<file path="config.mk">
export PLATFORM = asap7
export DESIGN_NAME = lp_csr_sequencer
export DESIGN_NICKNAME = d
export VERILOG_FILES = /design/src/rtl/lp_csr_sequencer.sv
export SDC_FILE = /design/constraint.sdc
export NUM_CORES = 1
export LEC_CHECK = 0
export ABC_AREA = 1
export BUFFER_PORTS_ARGS = -buffer_cell BUFx2_ASAP7_75t_R
export CORE_MARGIN = 1.2
export CORE_UTILIZATION = 49
export CORNER = BC
export CTS_BUF_LIST = BUFx4_ASAP7_75t_R
export CTS_CLUSTER_SIZE = 8
export DETAILED_ROUTE_END_ITERATION = 8
export PLACE_DENSITY = 0.85
export SLEW_MARGIN = 10
export SYNTH_ARGS = -nofsm -noshare
export SYNTH_HDL_FRONTEND = slang
export SYNTH_SLANG_ARGS = --single-unit
</file>
<file path="constraint.sdc">
# times in ps, capacitances in fF
create_clock -name clk_i -period 200 [get_ports clk_i]
set_clock_uncertainty 10 [all_clocks]
set_input_delay 30 -clock clk_i [delete_from_list [all_inputs] [get_ports clk_i]]
set_output_delay 30 -clock clk_i [all_outputs]
set_load 1 [all_outputs]
</file>
<file path="src/rtl/lp_csr_sequencer.sv">
// Single-entry scheduler for CSR and landing-pad label ops onto the CSR buffer; holds the shadow LPLR.
// Optional commit watchdog enabled by defining LP_SEQ_WATCHDOG_EN.
module lp_csr_sequencer #(
  parameter int unsigned XLEN        = 64,
  parameter logic [11:0] LPLR_ADDR   = 12'h8A0,
  parameter bit          LP_PRIORITY = 1'b0,
  parameter int unsigned WDT_CYCLES  = 255
) (
  input  logic              clk_i,
  input  logic              rst_ni,
  input  logic              flush_i,
  input  logic              csr_req_valid_i,
  output logic              csr_req_ready_o,
  input  logic [11:0]       csr_req_addr_i,
  input  logic [XLEN-1:0]   csr_req_wdata_i,
  input  logic              lp_req_valid_i,
  output logic              lp_req_ready_o,
  input  logic [1:0]        lp_req_op_i,
  input  logic [8:0]        lp_req_label_i,
  output logic              buf_valid_o,
  input  logic              buf_ready_i,
  output logic [11:0]       buf_addr_o,
  output logic [XLEN-1:0]   buf_wdata_o,
  output logic              buf_src_o,
  input  logic              commit_i,
  output logic [24:0]       lplr_o,
  output logic              lp_mismatch_o,
  output logic              busy_o,
  output logic              wdt_timeout_o
);

  typedef enum logic [1:0] {IDLE, ISSUE, WAIT_COMMIT} state_e;

  localparam logic [1:0] OP_CLL = 2'd3;

  state_e      state_q;
  logic        rr_last_lp_q;
  logic [1:0]  op_q;
  logic [8:0]  label_q;
  logic        grant_csr, grant_lp, accept;

  function automatic logic [24:0] lp_next(input logic [24:0] lplr, input logic [1:0] op,
                                          input logic [8:0] label);
    logic [24:0] r;
    r = lplr;
    case (op)
      2'd0:    r[8:0]   = label;
      2'd1:    r[16:9]  = label[7:0];
      2'd2:    r[24:17] = label[7:0];
      default: r = lplr;
    endcase
    return r;
  endfunction

  // Arbitration: only in IDLE and never during a flush; one grant at most.
  always_comb begin
    grant_csr = 1'b0;
    grant_lp  = 1'b0;
    if (state_q == IDLE && !flush_i) begin
      if (csr_req_valid_i && lp_req_valid_i) begin
        if (LP_PRIORITY || !rr_last_lp_q) grant_lp = 1'b1;
        else                              grant_csr = 1'b1;
      end else begin
        grant_csr = csr_req_valid_i;
        grant_lp  = lp_req_valid_i;
      end
    end
  end

  assign accept          = grant_csr | grant_lp;
  assign csr_req_ready_o = grant_csr;
  assign lp_req_ready_o  = grant_lp;
  assign busy_o          = (state_q != IDLE);

`ifdef LP_SEQ_WATCHDOG_EN
  localparam int unsigned WDT_W = 16;
  logic [WDT_W-1:0] wdt_cnt_q;
`else
  logic unused_wdt;
  assign unused_wdt    = ^WDT_CYCLES;
  assign wdt_timeout_o = 1'b0;
`endif

  // Op/label sidecar of the holding register; only meaningful while an LP op is held.
  always_ff @(posedge clk_i) begin
    if (accept) begin
      op_q    <= lp_req_op_i;
      label_q <= lp_req_label_i;
    end
  end

  always_ff @(posedge clk_i or negedge rst_ni) begin
    if (!rst_ni) begin
      state_q       <= IDLE;
      rr_last_lp_q  <= 1'b1;
      buf_valid_o   <= 1'b0;
      buf_addr_o    <= '0;
      buf_wdata_o   <= '0;
      buf_src_o     <= 1'b0;
      lplr_o        <= '0;
      lp_mismatch_o <= 1'b0;
`ifdef LP_SEQ_WATCHDOG_EN
      wdt_cnt_q     <= '0;
      wdt_timeout_o <= 1'b0;
`endif
    end else begin
      lp_mismatch_o <= 1'b0;
`ifdef LP_SEQ_WATCHDOG_EN
      wdt_timeout_o <= 1'b0;
`endif
      // Commit effect applies even when a flush lands in the same cycle.
      if (state_q == WAIT_COMMIT && commit_i && buf_src_o) begin
        if (op_q == OP_CLL) lp_mismatch_o <= (lplr_o[8:0] != label_q);
        else                lplr_o        <= buf_wdata_o[24:0];
      end
      if (flush_i) begin
        state_q     <= IDLE;
        buf_valid_o <= 1'b0;
      end else begin
        case (state_q)
          IDLE: if (accept) begin
            state_q      <= ISSUE;
            buf_valid_o  <= 1'b1;
            buf_src_o    <= grant_lp;
            rr_last_lp_q <= grant_lp;
            if (grant_lp) begin
              buf_addr_o  <= LPLR_ADDR;
              buf_wdata_o <= {{(XLEN-25){1'b0}}, lp_next(lplr_o, lp_req_op_i, lp_req_label_i)};
            end else begin
              buf_addr_o  <= csr_req_addr_i;
              buf_wdata_o <= csr_req_wdata_i;
            end
          end
          ISSUE: if (buf_ready_i) begin
            state_q     <= WAIT_COMMIT;
            buf_valid_o <= 1'b0;
`ifdef LP_SEQ_WATCHDOG_EN
            wdt_cnt_q   <= '0;
`endif
          end
          WAIT_COMMIT: begin
            if (commit_i) state_q <= IDLE;
`ifdef LP_SEQ_WATCHDOG_EN
            else if (wdt_cnt_q == WDT_W'(WDT_CYCLES - 1)) begin
              state_q       <= IDLE;
              wdt_timeout_o <= 1'b1;
            end else begin
              wdt_cnt_q <= wdt_cnt_q + 1'b1;
            end
`endif
          end
          default: state_q <= IDLE;
        endcase
      end
    end
  end

endmodule

</file>
Word level (Yosys, flattened, before mapping)
Cells that the tools add are included.
- register bits: 118
- multiplexer cells: 22
- reductions and logical operators: 13
- eq/ne operators: 9
- bitwise logic cells: 3
- operators by type and width (cell ; count):
    two-way mux 64 bit ; 1
    two-way mux 8 bit ; 2
    two-way mux 12 bit ; 1
    two-way mux 1 bit ; 11
    two-way mux 9 bit ; 1
    != test 3 bit, second input constant ; 3
    != test 9 bit ; 1
    AND reduction 3 bit ; 3
    two-way mux 2 bit ; 4
    equality test 2 bit, second input constant ; 3
    case mux 2 bit (3 select lines) ; 1
    equality test 2 x 1 -> 1 bit, second input constant ; 2
    logical AND 1 bit ; 4
    logical NOT 2 bit ; 2
    nonzero test 3 bit ; 1
    NOT 1 bit ; 2
    case mux 1 bit (2 select lines) ; 1
    AND reduction 2 bit ; 1
    nonzero test 2 bit ; 1
    logical NOT 1 bit ; 1
    OR 1 bit ; 1

Logic depth before layout (Yosys ltp)
- word-level depth: 7
- gate-level depth with buffers: 9

Least setup slack after synthesis
No wires, ideal clock.
- path kind: reg2reg
- from: reg state_q[0]
- to: reg buf_wdata_o[16]
- setup time: 15.3 ps
- arrival time: 189.7 ps
- slack: -15.0 ps
- cell stages (with the launch flop): 9
- data required time: 174.7 ps
- clock period less this slack: 215.0 ps
- cells stage by stage: DFFASRHQNx1 NAND2x2 NOR2x2 NAND2x1 NAND2x2 INVx3 BUFx3 NAND2x1 OAI21x1
- word-level cells in the longest chain between the ends: 5
- ends and longest elaborated chain (item ; RTL line ; RTL):
    start: declaration ; 36 ; state_e state_q;
    start signal: assignment ; 94 ; state_q <= IDLE;
    start signal: assignment ; 117 ; state_q <= IDLE;
    start signal: assignment ; 122 ; state_q <= ISSUE;
    logical NOT 2 bit (*) ; 59, 120 ;
    logical AND 1 bit ; 59 ; if (state_q == IDLE && !flush_i) begin
    two-way mux 1 bit ; 59 ;
    OR 1 bit ; 70 ; assign accept = grant_csr | grant_lp;
    AND reduction 3 bit (no line) ; n/a ;
    end signal: assignment ; 128 ; buf_wdata_o <= {{(XLEN-25){1'b0}}, lp_next(lplr_o, lp_req_op_i, lp_req_label_i)};
    end signal: assignment ; 131 ; buf_wdata_o <= csr_req_wdata_i;
    end: declaration ; 23 ; output logic [XLEN-1:0] buf_wdata_o,
Every way passes the cells marked *; elsewhere a longest branch is shown, timed or not.
A chain may end at the register's enable or synchronous reset.

Final worst setup path
- from: reg state_q[1]
- to: reg buf_wdata_o[9]
The elaborated chain is that of the path after synthesis.

==> impl_metrics.ini <==
[power_and_ir_drop]
peakVddDrop_mv = 9.88
leakagePower_uw = 0.0678
power_density_nw_per_um2 = 34500
fin_total_pwr_uw = 4530

[global_route]
grt.total_usage_pct = 11.9
grt_pass1_vias = 7444
grt_pass1_wl_um = 3790
grt_max_degree = 53
gr-total-overflow = 0

[finish]
drive_above_1_share_pct = 41.6
nets = 1253
area_growth_pct = 47.5
final_cell_area_sq_um = 131
diodes = 0
fillers = 829
stdcell_count = 1270

[route]
firstDrtPassIters = 3
wirelength_um = 2490
post_drt_wl_per_cell_um = 1.96
vias = 8027
via_per_inst = 6.32
postRouteAntennaNets = 0
drc = 0
drtIter0Drc = 135

[floorplan]
core_sq_um = 177
die_area_sq_um = 252
pin_count = 202
die-height_um = 15.9
die_w_um = 15.9
start_util_pct = 50.2
row_count = 49

[hold_path]
hold_path_class = in -> reg
hold_end = buf_wdata_o[14]
min_from = csr_req_wdata_i[14]
whs_path_depth = 5

[run]
drv_cap = 0

[synthesis]
ys_seq_area_share_pct = 49.2
syn_inst = 652
synth-adder-area-share_pct = 0
ys_warn_count = 1
synth_comb_area_leader = compound AO/OA/AOI/OAI gates
synth.avg_cell_area_sq_um = 0.136
async_reset_ff_share_pct = 90.7
synth-main-ff-cell = DFFASRHQNx1
synth_compound_area_share_pct = 22.8
synth_area_sq_um = 89.0
synth.top_cell.area_share_pct = 45.6
yosys.area.top_type = DFFASRHQNx1
ys_ff_latch = 118
synth-simple-area-share_pct = 16.4
synth_xor_area_share_pct = 1.62
yosysUniqueCellTypes = 26
synth_area_leaders = DFFASRHQNx1, OAI21x1, AO21x1, NAND2x1, INVx1

[place]
numPortBuffers = 200
dpl_cell_area_sq_um = 111
dp_cells = 1045
hpwl_um = 1640
gp_congestion = 0.555

[clock_network]
h-tree-depth = 4
clk_latency_ps = 53
cts_buffers = 17
cts_tree = done
clock-sinks = 118
root_buffer = BUFx4
clkTransAtPathRegs_ps = 17
ctsLongestPathBuffers = 2

[worst_setup_path]
critPathMaxFanout = 6
critical_path.startpoint_type = flop
reg2reg_depth = 11
reg2reg_slack_ps = -21
cp-end-kind = flop
cp.required_ps = 229
cp_data_arrival_time_ps = 250
crit_type = reg -> reg
r2r-start = state_q[1]
reg2reg_to = buf_wdata_o[9]

[sta]
tightest_slew_ps = 79.1
setup_tns_ps = -1126
fmax_ghz = 4.52
timing.hold.ws_ps = 1.34
rsz0062_at_grt = true
hold_viol = 0
worst_slack_ps = -21.3
timing.final.crit_share_pct = 111
period_minus_slack_ps = 221
setup_viol = 87
maxSlewViolCount = 0
max-slew-margin-rel_pct = 75.3

[status]
violations = setup timing
status = finished with violations
-- what timing repair did --
action,4_1_cts,5_1_grt
endpoints found under the hold margin,105,9
pin swaps,3,3
resized for setup,27,34
endpoints found under the setup margin,15,91
hold buffers,162,9
cloned,5,3
setup buffers,10,6
-- how the worst max path moves through the flow --
stage / from / to / slack [ps] / cells past startpoint
2_1_floorplan: state_q[0] / buf_wdata_o[32] / -12 / 7
6_report: state_q[1] / buf_wdata_o[9] / -21 / 11
3_5_place_dp: state_q[1] / lp_req_ready_o / -1 / 6
3_3_place_gp: state_q[1] / lp_req_ready_o / -0.2 / 6
4_1_cts: state_q[1] / lp_req_ready_o / -22 / 6
5_1_grt: state_q[1] / buf_wdata_o[9] / -29 / 11
-- synth_stat cells (2+ instances only) --
cell         instances
AND3x1              49
AOI21x1              4
BUFx3                4
XOR2x2               6
NOR2x1              16
DFFHQNx1            11
XNOR2x2              3
OAI21x1            100
INVx1              124
NAND2x1             79
AND4x1               3
NAND2x2              3
NOR3x1               2
AND2x2               4
AO21x1              93
DFFASRHQNx1        107
BUFx2               33
BUFx6f               2
OR3x1                2
-- stage by stage --
stage	setup WS (ps)	util, %
6_report	-21.3	74.0
3_3_place_gp	-0.157	62.8
4_1_cts	-21.6	72.3
3_5_place_dp	-1.10	62.8
2_1_floorplan	-12.0	-
5_1_grt	-29.0	74.0
-- layout make-up --
cell class / count / area (sq um) / share of cell area, %
clock buffer: 19 / 1.94 / 1.48
clock inverter: 13 / 0.816 / 0.622
inverter: 125 / 5.58 / 4.26
multi-input combinational: 367 / 37.2 / 28.3
sequential: 118 / 43.8 / 33.4
tap: 98 / 2.86 / 2.18
tie: 108 / 4.72 / 3.60
timing repair buffer: 421 / 34.2 / 26.1
timing repair inverter: 1 / 0.117 / 0.0889
-- worst max-delay path, stage by stage, from the launching register on --
cell and delay, ps:
DFFASRHQNx1 53, NAND2x2 15, NOR2x2 14, NAND2x2 14, BUFx3 16, BUFx6f 12
NAND2x2 10, INVx4 13, BUFx6f 17, BUFx12f 14, NAND2x1 8, OAI21x1 6
-- logic make-up after synthesis --
logic type | after synthesis
buffers and inverters | 165
and+or+nand+nor | 161
AOI/OAI and AO/OA | 197
xor gates and xnor gates | 9
other | 2
DFF | 118
-- placed cells by master, fill, tap and decap left out, drive strengths merged --
master and n:
TIELO 1, DFFASRHQN 107, AND3 49, OAI21 100, NOR3 2, OR3 2
AOI21 4, XNOR2 3, INV 139, AND2 4, AND4 3, NAND2 82
BUF 440, AO21 93, OR2 1, TIEHI 107, NAND3 1, XOR2 6
NOR2 17, DFFHQN 11
-- where the power goes --
group / internal (uW) / leakage [uW] / total [uW] / switching (uW)
Clock: 249 / 0.00194 / 588 / 339
Sequential: 1440 / 0.0139 / 1670 / 224
Combinational: 1100 / 0.0520 / 2270 / 1180
-- per-layer routing --
layer | routed length, um | track usage (%)
M6 | 0 | 0
M7 | 0 | 0
M2 | 774 | 25.9
M5 | 84 | 3.07
M4 | 419 | 4.51
M3 | 1210 | 24.5
-- sequential cells by signal (all words and copies together), names as in the netlist --
signal         flops
buf_addr_o        12
buf_src_o          1
buf_valid_o        1
buf_wdata_o       64
label_q            9
lp_mismatch_o      1
lplr_o            25
op_q               2
rr_last_lp_q       1
state_q            2
Power figures use the tool's default switching activity.
